--- src/rtl/rv32_cache_pkg.sv ---
// rv32_cache_pkg: shared cache geometry, FSM encoding and address-field helpers
//  LINES_DEF/LINE_WORDS_DEF : default geometry
//  OFF_W/IDX_W/TAG_W         : field widths for the default geometry
//  addrOff/addrIdx/addrTag   : extract word offset, line index, tag from a byte address
//  lineBase                  : byte address of the first word of the containing line
package rv32_cache_pkg;
  localparam int LINES_DEF = 16;
  localparam int LINE_WORDS_DEF = 4;
  localparam int OFF_W = $clog2(LINE_WORDS_DEF);
  localparam int IDX_W = $clog2(LINES_DEF);
  localparam int TAG_W = 30 - OFF_W - IDX_W;
  typedef enum logic {IDLE, REFILL} cacheState_t;
  function automatic logic [31:0] addrOff(input logic [31:0] a, input int offW);
    return (a >> 2) & ((32'd1 << offW) - 32'd1);
  endfunction
  function automatic logic [31:0] addrIdx(input logic [31:0] a, input int offW, input int idxW);
    return (a >> (offW + 2)) & ((32'd1 << idxW) - 32'd1);
  endfunction
  function automatic logic [31:0] addrTag(input logic [31:0] a, input int offW, input int idxW);
    return a >> (offW + idxW + 2);
  endfunction
  function automatic logic [31:0] lineBase(input logic [31:0] a, input int offW);
    return a & ~((32'd1 << (offW + 2)) - 32'd1);
  endfunction
endpackage

--- src/rtl/icache_line_store.sv ---
// icache_line_store: tag, valid and data arrays of the direct-mapped instruction cache
//  iCLK, iRST           : clock, async active-high reset (clears valid bits only)
//  iFlush               : invalidate every line; wins over a same-edge valid write
//  iRdIdx, iRdOff       : async read port -> oRdData, oRdTag, oRdValid
//  iWrEn/iWrIdx/iWrOff/iWrData : sync word write
//  iTagWe/iTag/iValid   : sync tag and valid write for line iWrIdx
module icache_line_store #(
  parameter int LINES = 16,
  parameter int LINE_WORDS = 4,
  parameter int TAG_W = 26
) (
  input  logic                          iCLK,
  input  logic                          iRST,
  input  logic                          iFlush,
  input  logic [$clog2(LINES)-1:0]      iRdIdx,
  input  logic [$clog2(LINE_WORDS)-1:0] iRdOff,
  output logic [31:0]                   oRdData,
  output logic [TAG_W-1:0]              oRdTag,
  output logic                          oRdValid,
  input  logic                          iWrEn,
  input  logic [$clog2(LINES)-1:0]      iWrIdx,
  input  logic [$clog2(LINE_WORDS)-1:0] iWrOff,
  input  logic [31:0]                   iWrData,
  input  logic                          iTagWe,
  input  logic [TAG_W-1:0]              iTag,
  input  logic                          iValid
);
  logic [31:0] dataRam [LINES*LINE_WORDS];
  logic [TAG_W-1:0] tagRam [LINES];
  logic [LINES-1:0] valid;
  assign oRdData = dataRam[{iRdIdx, iRdOff}];
  assign oRdTag = tagRam[iRdIdx];
  assign oRdValid = valid[iRdIdx];
  always_ff @(posedge iCLK) begin
    if (iWrEn) dataRam[{iWrIdx, iWrOff}] <= iWrData;
    if (iTagWe) tagRam[iWrIdx] <= iTag;
  end
  always_ff @(posedge iCLK or posedge iRST) begin
    if (iRST) valid <= '0;
    else if (iFlush) valid <= '0;
    else if (iTagWe) valid[iWrIdx] <= iValid;
  end
endmodule

--- src/rtl/icache_dm_rv32.sv ---
// icache_dm_rv32: direct-mapped read-only instruction cache with word-serial line refill
//  iCLK, iRST        : clock, async active-high reset
//  iPCADDR           : fetch byte address; oPCDATA valid when oStallI=0, else 0
//  oStallI           : word not available this cycle
//  iFlush            : one-cycle pulse invalidating all lines
//  oMemReq/oMemAddr  : backing-memory word request, held until iMemAck
//  iMemAck/iMemData  : one-cycle read response for the current oMemAddr
module icache_dm_rv32
  import rv32_cache_pkg::*;
#(
  parameter int LINES = LINES_DEF,
  parameter int LINE_WORDS = LINE_WORDS_DEF
) (
  input  logic        iCLK,
  input  logic        iRST,
  input  logic [31:0] iPCADDR,
  output logic [31:0] oPCDATA,
  output logic        oStallI,
  input  logic        iFlush,
  output logic        oMemReq,
  output logic [31:0] oMemAddr,
  input  logic        iMemAck,
  input  logic [31:0] iMemData
);
  localparam int offW = $clog2(LINE_WORDS);
  localparam int idxW = $clog2(LINES);
  localparam int tagW = 30 - offW - idxW;
  cacheState_t state;
  logic [offW-1:0] cnt, pcOff;
  logic [idxW-1:0] pcIdx, fillIdx;
  logic [tagW-1:0] pcTag, fillTag, rdTag;
  logic [31:0] fillBase, rdData;
  logic flushPend, rdValid, hit, beat, lastBeat;
  assign pcOff = offW'(addrOff(iPCADDR, offW));
  assign pcIdx = idxW'(addrIdx(iPCADDR, offW, idxW));
  assign pcTag = tagW'(addrTag(iPCADDR, offW, idxW));
  assign fillIdx = idxW'(addrIdx(fillBase, offW, idxW));
  assign fillTag = tagW'(addrTag(fillBase, offW, idxW));
  assign hit = rdValid && rdTag == pcTag;
  assign oStallI = !(state == IDLE && hit);
  assign oPCDATA = oStallI ? '0 : rdData;
  // acks outside an active request are ignored
  assign beat = state == REFILL && oMemReq && iMemAck;
  assign lastBeat = beat && cnt == offW'(LINE_WORDS - 1);
  // a flush seen at any point of the refill, including the final beat, leaves the line invalid
  icache_line_store #(.LINES(LINES), .LINE_WORDS(LINE_WORDS), .TAG_W(tagW)) store (
    .iCLK(iCLK), .iRST(iRST), .iFlush(iFlush),
    .iRdIdx(pcIdx), .iRdOff(pcOff), .oRdData(rdData), .oRdTag(rdTag), .oRdValid(rdValid),
    .iWrEn(beat), .iWrIdx(fillIdx), .iWrOff(cnt), .iWrData(iMemData),
    .iTagWe(lastBeat), .iTag(fillTag), .iValid(!flushPend)
  );
  always_ff @(posedge iCLK or posedge iRST) begin
    if (iRST) begin
      state <= IDLE;
      oMemReq <= 1'b0;
      oMemAddr <= '0;
      cnt <= '0;
      fillBase <= '0;
      flushPend <= 1'b0;
    end else if (state == IDLE) begin
      flushPend <= 1'b0;
      if (!hit) begin
        state <= REFILL;
        oMemReq <= 1'b1;
        oMemAddr <= lineBase(iPCADDR, offW);
        fillBase <= lineBase(iPCADDR, offW);
        cnt <= '0;
      end
    end else begin
      if (iFlush) flushPend <= 1'b1;
      if (beat) begin
        cnt <= cnt + offW'(1);
        oMemAddr <= oMemAddr + 32'd4;
        if (lastBeat) begin
          state <= IDLE;
          oMemReq <= 1'b0;
        end
      end
    end
  end
endmodule

--- config.mk ---
export PLATFORM = asap7
export DESIGN_NAME = icache_dm_rv32
export DESIGN_NICKNAME = d
export VERILOG_FILES = /design/src/rtl/rv32_cache_pkg.sv /design/src/rtl/icache_line_store.sv /design/src/rtl/icache_dm_rv32.sv
export SDC_FILE = /design/constraint.sdc
export NUM_CORES = 2
export LEC_CHECK = 0
export ABC_CLOCK_PERIOD_IN_PS = 1005
export BUFFER_PORTS_ARGS = -buffer_cell BUFx2_ASAP7_75t_R
export CORE_ASPECT_RATIO = 0.5
export CORE_MARGIN = 0.75
export CORE_UTILIZATION = 55
export CORNER = WC
export CTS_CLUSTER_DIAMETER = 25
export DETAILED_ROUTE_END_ITERATION = 8
export PLACE_DENSITY = 0.77
export SLEW_MARGIN = 20
export SYNTH_ARGS = -nofsm -noshare
export SYNTH_HDL_FRONTEND = slang
export SYNTH_SLANG_ARGS = --single-unit
--- constraint.sdc ---
# times in ps, capacitances in fF
create_clock -name iCLK -period 1005 [get_ports iCLK]
set_clock_uncertainty 20 [all_clocks]
set_input_delay 100.5 -clock iCLK [delete_from_list [all_inputs] [get_ports iCLK]]
set_output_delay 100.5 -clock iCLK [all_outputs]
set_load 2 [all_outputs]
Word-level counts from Yosys, hierarchy flattened
Memories as Yosys holds them, arrays and structs flattened.
Index checks and enable logic that the tools add are counted.
{"block": "totals", "register_bits": 81, "ramBits": 2432, "out_inout_bits": 66, "elab_cells": 62, "mem_count": 2}
{"memory": "store.dataRam", "depth": 64, "width": 32, "read_ports": 1, "rd_ports_with_merged_regs": 0, "wr": 1, "line": "icache_line_store.sv:28", "rtl": "logic [31:0] dataRam [LINES*LINE_WORDS];"}
{"memory": "store.tagRam", "depth": 16, "width": 24, "read_ports": 1, "rd_ports_with_merged_regs": 0, "wr": 1, "line": "icache_line_store.sv:29", "rtl": "logic [TAG_W-1:0] tagRam [LINES];"}
{"block": "classes", "n_addsub": 2, "order_cmp": 3, "n_eq_ne": 6, "n_mux": 28, "bitwise_logic": 2, "reduce_logical": 12}
{"cell": "2-to-1 mux 32 bit", "count": 4}
{"cell": "adder 32 x 3 -> 32 bit, second input constant", "count": 1}
{"cell": "2-to-1 mux 16 bit", "count": 2}
{"cell": "== test 24 bit", "count": 1}
{"cell": "bitwise mux 16 bit", "count": 1}
{"cell": "2-to-1 mux 1 bit", "count": 16}
{"cell": "< comparator 4 x 5 -> 1 bit, second input constant", "count": 2}
{"cell": "logical AND 1 bit", "count": 6}
{"cell": "2-to-1 mux 2 bit", "count": 3}
{"cell": "binary-select mux 1 bit (select 4 bit)", "count": 1}
{"cell": "demux 1 bit (select 4 bit)", "count": 1}
{"cell": "greater-or-equal comparator 4 x 1 -> 1 bit, second input constant", "count": 1}
{"cell": "!= test 2 x 1 -> 1 bit, second input constant", "count": 2}
{"cell": "!= test 2 bit, second input constant", "count": 2}
{"cell": "AND reduction 2 bit", "count": 2}
{"cell": "AND reduction 3 bit", "count": 1}
{"cell": "adder 2 x 1 -> 2 bit, second input constant", "count": 1}
{"cell": "== test 2 bit, second input constant", "count": 1}
{"cell": "logical NOT 1 bit", "count": 2}
{"cell": "inverter 1 bit", "count": 2}
{"cell": "nonzero test 2 bit", "count": 1}

Longest topological paths before layout
{"block": "logic_depth", "depth_word": 7, "depth_mapped": 16}

Cells and area by module
Synthesis repeated with hierarchy kept, for this count alone.
{"block": "unflattened", "cells_unflattened": 13187, "area_unflattened_um2": 1684.427}
{"module": "icache_line_store", "n_inst": 1, "cells_per_inst": 12734, "area_each_um2": 1624.227, "seq_area_each_um2": 715.236}
{"module": "icache_dm_rv32", "n_inst": 1, "cells_per_inst": 453, "area_each_um2": 60.201, "seq_area_each_um2": 23.882}

Worst setup path after synthesis
OpenSTA, ideal clock, no wires.
{"block": "synth_path", "path_kind": "input -> output", "from": "input port iPCADDR[4]", "to": "output port oPCDATA[30]", "t_arrival_ps": 723.3, "path_slack_ps": 161.2, "path_stages": 14, "path_buffers": 5, "cell_sequence": "BUFx12f -> BUFx12f -> BUFx2 -> OA211x2 -> OA33x2 -> NAND2x1 -> XNOR2x2 -> OR3x1 -> OR5x1 -> OR4x1 -> NOR2x2 -> BUFx3 -> OA211x2 -> BUFx3"}
{"block": "synth_via", "elab_chain_cells": 5, "word_cells_on_any_way": 8, "classes_between": "eq/ne (1); mux (3); reduce/logical (2); memory (2)"}
{"element": "start, declared", "line": "icache_dm_rv32.sv:16", "rtl": "input logic [31:0] iPCADDR,"}
{"element": "memory (16 x 24 bit) / binary-select mux 1 bit (select 4 bit) (equally long branches)"}
{"element": "== test 24 bit / 2-to-1 mux 1 bit (equally long branches)", "line": "icache_dm_rv32.sv:39, icache_line_store.sv:33"}
{"element": "logical AND 1 bit", "line": "icache_dm_rv32.sv:39", "rtl": "assign hit = rdValid && rdTag == pcTag;"}
{"element": "logical AND 1 bit", "line": "icache_dm_rv32.sv:40", "rtl": "assign oStallI = !(state == IDLE && hit);"}
{"element": "2-to-1 mux 32 bit *", "line": "icache_dm_rv32.sv:41", "rtl": "assign oPCDATA = oStallI ? '0 : rdData;"}
{"element": "end, declared", "line": "icache_dm_rv32.sv:17", "rtl": "output logic [31:0] oPCDATA,"}
Mark *: on every way between the ends. The rest lies on a longest branch, timed or not. The select of a mux whose other input is x is not followed.

Final worst setup path
{"block": "layout_path", "from": "memory store.tagRam[2][6] (netlist bit)", "to": "output port oPCDATA[14]"}
{"block": "layout_via", "elab_chain_cells": 5}
{"element": "start, declared", "line": "icache_line_store.sv:29"}
{"element": "memory (16 x 24 bit)"}
{"element": "== test 24 bit", "line": "icache_dm_rv32.sv:39"}
{"element": "logical AND 1 bit", "line": "icache_dm_rv32.sv:39"}
{"element": "logical AND 1 bit", "line": "icache_dm_rv32.sv:40"}
{"element": "2-to-1 mux 32 bit", "line": "icache_dm_rv32.sv:41"}
No other way between the ends.

==> insert_results.sql <==
INSERT INTO impl_metrics (metric_group, metric, value, unit) VALUES
('outcome', 'run_status', 'completed', ''),
('final_layout', 'finalInstanceArea', '0.00175', 'sq mm'),
('timing', 'timing.final.crit_period', '1004', 'ps'),
('clock_tree', 'cts_tree', 'built', ''),
('critical_path', 'worstSetupEndpointType', 'output port', ''),
('drt', 'detail_route.iter0.violations', '3075', ''),
('grt', 'globalRouteOverflowTotal', '0', ''),
('synthesis', 'ys.warnings.count', '1', ''),
('power_and_ir_drop', 'total_leakage_power', '24400', 'nW'),
('drt', 'route.detailed.wl_per_inst', '3.07', 'um'),
('clock_tree', 'worstSkewPairLatency', '155', 'ps'),
('timing', 'final.hold.worst_slack', '26.6', 'ps'),
('clock_tree', 'clockBufferDepth', '3', ''),
('synthesis', 'yosysUniqueCellTypes', '47', ''),
('final_layout', 'nFillCells', '14700', ''),
('worst_hold_path', 'min_delay_worst_endpoint', 'store.dataRam[27][14]$_DFFE_PP_', ''),
('synthesis', 'synthesis.area_per_instance', '0.127', 'sq um'),
('clock_tree', 'clock_tree.htree_level_count', '3', ''),
('grt', 'first_global_vias', '102000', ''),
('clock_tree', 'numClockSinks', '2511', ''),
('die', 'floorplan.die.width', '80.1', 'um'),
('critical_path', 'critPathLaunchType', 'register', ''),
('placed_design', 'placedInstanceArea', '0.00167', 'sq mm'),
('die', 'fp-row-count', '145', ''),
('placed_design', 'port-buffer-count', '129', ''),
('synthesis', 'synthFlopType', 'DFFHQNx1', ''),
('drt', 'total_routed_wirelength', '41.5', 'mm'),
('timing', 'final.period_utilization', '99.9', '%'),
('synthesis', 'post-synth-top-area-fraction', '41.7', '%'),
('final_layout', 'most_frequent_cells_in_the_layout', 'AO21x1 (3909), DFFHQNx1 (2432), NOR2x1 (2109), AND2x2 (1301), OA211x2 (398)', ''),
('synthesis', 'synth-seq-cells', '2511', ''),
('synthesis', 'synthCells', '13400', ''),
('critical_path', 'r2r.worst_path.cells', '9', ''),
('timing', 'grt_setup_unrepaired', 'true', ''),
('critical_path', 'crit_path_max_fanout', '8', ''),
('final_layout', 'postLayoutCoreUtil', '57.0', '%'),
('critical_path', 'worst_r2r_endpoint', 'store.dataRam[39][26]$_DFFE_PP_', ''),
('final_layout', 'synthToLayoutAreaGrowth', '3.11', '%'),
('clock_tree', 'clock_tree.root_cell', 'BUFx16f', ''),
('timing', 'max-slew-margin-rel', '11.1', '%'),
('critical_path', 'worst_ep_arrival_time', '884', 'ps'),
('synthesis', 'synth_area', '0.00170', 'sq mm'),
('critical_path', 'crit_path_cell_trace', 'NAND2x1 -> OA211x2 -> OR5x1 -> AND4x1 -> OA211x2 -> OR4x1 -> OR5x1 -> OR4x2 -> NOR2x2 -> BUFx12f -> BUFx12f -> OA211x2 -> BUFx6f', ''),
('worst_hold_path', 'min_path_cells', '2', ''),
('die', 'dieArea', '0.00327', 'sq mm'),
('run', 'cap_viol_max_count', '0', ''),
('power_and_ir_drop', 'p_per_area', '2590', 'mW/mm^2'),
('critical_path', 'top_cell_family_by_delay_on_the_critical_path', 'simple AND/OR/NAND/NOR gates', ''),
('worst_hold_path', 'worst_hold_startpoint', 'iMemData[14]', ''),
('drt', 'detail_route.drc_violations', '0', ''),
('drt', 'drtAntennaViolNets', '0', ''),
('critical_path', 'cpPeakStageDelay', '88', 'ps'),
('timing', 'timing_worst_slew_pin_value', '284', 'ps'),
('drt', 'dr.pass1.iters', '6', ''),
('die', 'die_ht', '40.8', 'um'),
('final_layout', 'antenna_cells', '0', ''),
('die', 'core_region_area', '0.00308', 'sq mm'),
('placed_design', 'place_hpwl', '25.2', 'mm'),
('die', 'initial_utilization', '55.3', '%'),
('synthesis', 'yosysTopAreaCell', 'DFFHQNx1', ''),
('critical_path', 'r2r-start', 'oMemReq$_DFFE_PP0P_', ''),
('placed_design', 'gpl.final_weighted_congestion', '0.587', ''),
('grt', 'grt_pass1_wl', '60.4', 'mm'),
('timing', 'setup_viol', '0', ''),
('placed_design', 'place_ws', '9.26', 'ps'),
('critical_path', 'critical_path_buf_inv_count', '3', ''),
('drt', 'post_drt_via_cell_ratio', '8.72', ''),
('critical_path', 'critical_path.slowest_cell', 'OR4x2', ''),
('timing', 'timing.final.hold_violations', '0', ''),
('synthesis', 'ys_seq_area_share', '43.5', '%'),
('timing', 'maximum_clock_frequency', '996', 'MHz');
==> state kept, by name, indices dropped and copies added, names as in the netlist <==
name / flops
cnt: 2
fillBase: 28
flushPend: 1
oMemAddr: 30
oMemReq: 1
state: 1
store.dataRam: 2048
store.tagRam: 384
store.valid: 16
==> cells by family after synthesis <==
group           synth area share [%]
xor+xnor                       0.236
buf+inv                         6.40
simple gates                    22.6
flops                           43.5
compound gates                  27.3
other cells                  0.00514
==> synthesized netlist by cell type, drive strengths merged (2+ instances only) <==
cell,instances
AND2,1302
AND3,215
AND4,10
AND5,4
AO21,3909
AO22,31
AO221,18
AO222,8
AO32,2
AO33,13
AOI21,326
AOI211,13
AOI22,10
AOI221,4
BUF,1359
DFFASRHQN,79
DFFHQN,2432
INV,179
NAND2,337
NAND3,20
NOR2,2110
NOR3,2
OA21,151
OA211,398
OA33,8
OAI21,53
OR2,144
OR3,192
OR4,16
OR5,7
XNOR2,24
==> per-layer routing <==
| metal | GRT usage [%] | share of wire [%] | vias to the layer above | wire length (um) |
|---|---|---|---|---|
| M7 | 0 | 0.0072 | - | 3 |
| M6 | 0 | 0.041 | 2 | 17 |
| M5 | 1.85 | 2.0 | 16 | 816 |
| M4 | 4.09 | 16 | 622 | 6500 |
| M3 | 29.8 | 47 | 8656 | 19700 |
| M2 | 35.7 | 35 | 64800 | 14500 |
| M1 | - | - | 43700 | - |
==> layout make-up <==
| type | instances | area, sq um | area share (%) |
|---|---|---|---|
| Inverter | 179 | 8.25 | 0.471 |
| Timing Repair Buffer | 681 | 66.8 | 3.81 |
| Sequential cell | 2511 | 739 | 42.1 |
| Clock inverter | 25 | 3.57 | 0.204 |
| Multi-Input combinational cell | 9333 | 853 | 48.6 |
| Tap cell | 510 | 14.9 | 0.848 |
| Tie cell | 81 | 3.54 | 0.202 |
| Clock buffer | 194 | 64.7 | 3.69 |
==> per-stage QoR <==
stage               power (mW)  instances
finish                    4.53      13500
global route              4.60      13500
CTS                       4.52      13500
detailed placement        2.66      13200
global placement          2.66      13100
floorplan                 2.61      13500
==> how the worst max path moves through the flow <==
stage | startpoint | to | cells after the start
after floorplan | iPCADDR[4] | oPCDATA[30] | 14
after global routing | store.tagRam[15][23]$_DFFE_PP_ | oPCDATA[14] | 13
after global placement | iPCADDR[6] | oPCDATA[6] | 14
after detailed placement | iPCADDR[6] | oPCDATA[17] | 14
final | store.tagRam[2][6]$_DFFE_PP_ | oPCDATA[14] | 13
after CTS | store.tagRam[7][6]$_DFFE_PP_ | oPCDATA[25] | 13
==> where the power goes <==
part / internal, mW / switching [mW] / total, mW
Clock: 1.14 / 0.802 / 1.94
Combinational: 0.0956 / 0.170 / 0.281
Sequential: 2.30 / 0.00344 / 2.31
==> what timing repair did <==
item,4_1_cts,5_1_grt
gates resized for setup,66,0
endpoints found under the setup margin,33,33
hold buffers,73,0
pin swaps,31,10
setup buffers,13,5
hold endpoints to repair,431,0
cloned,1,0
No activity file was read; power rests on OpenSTA's default activity.
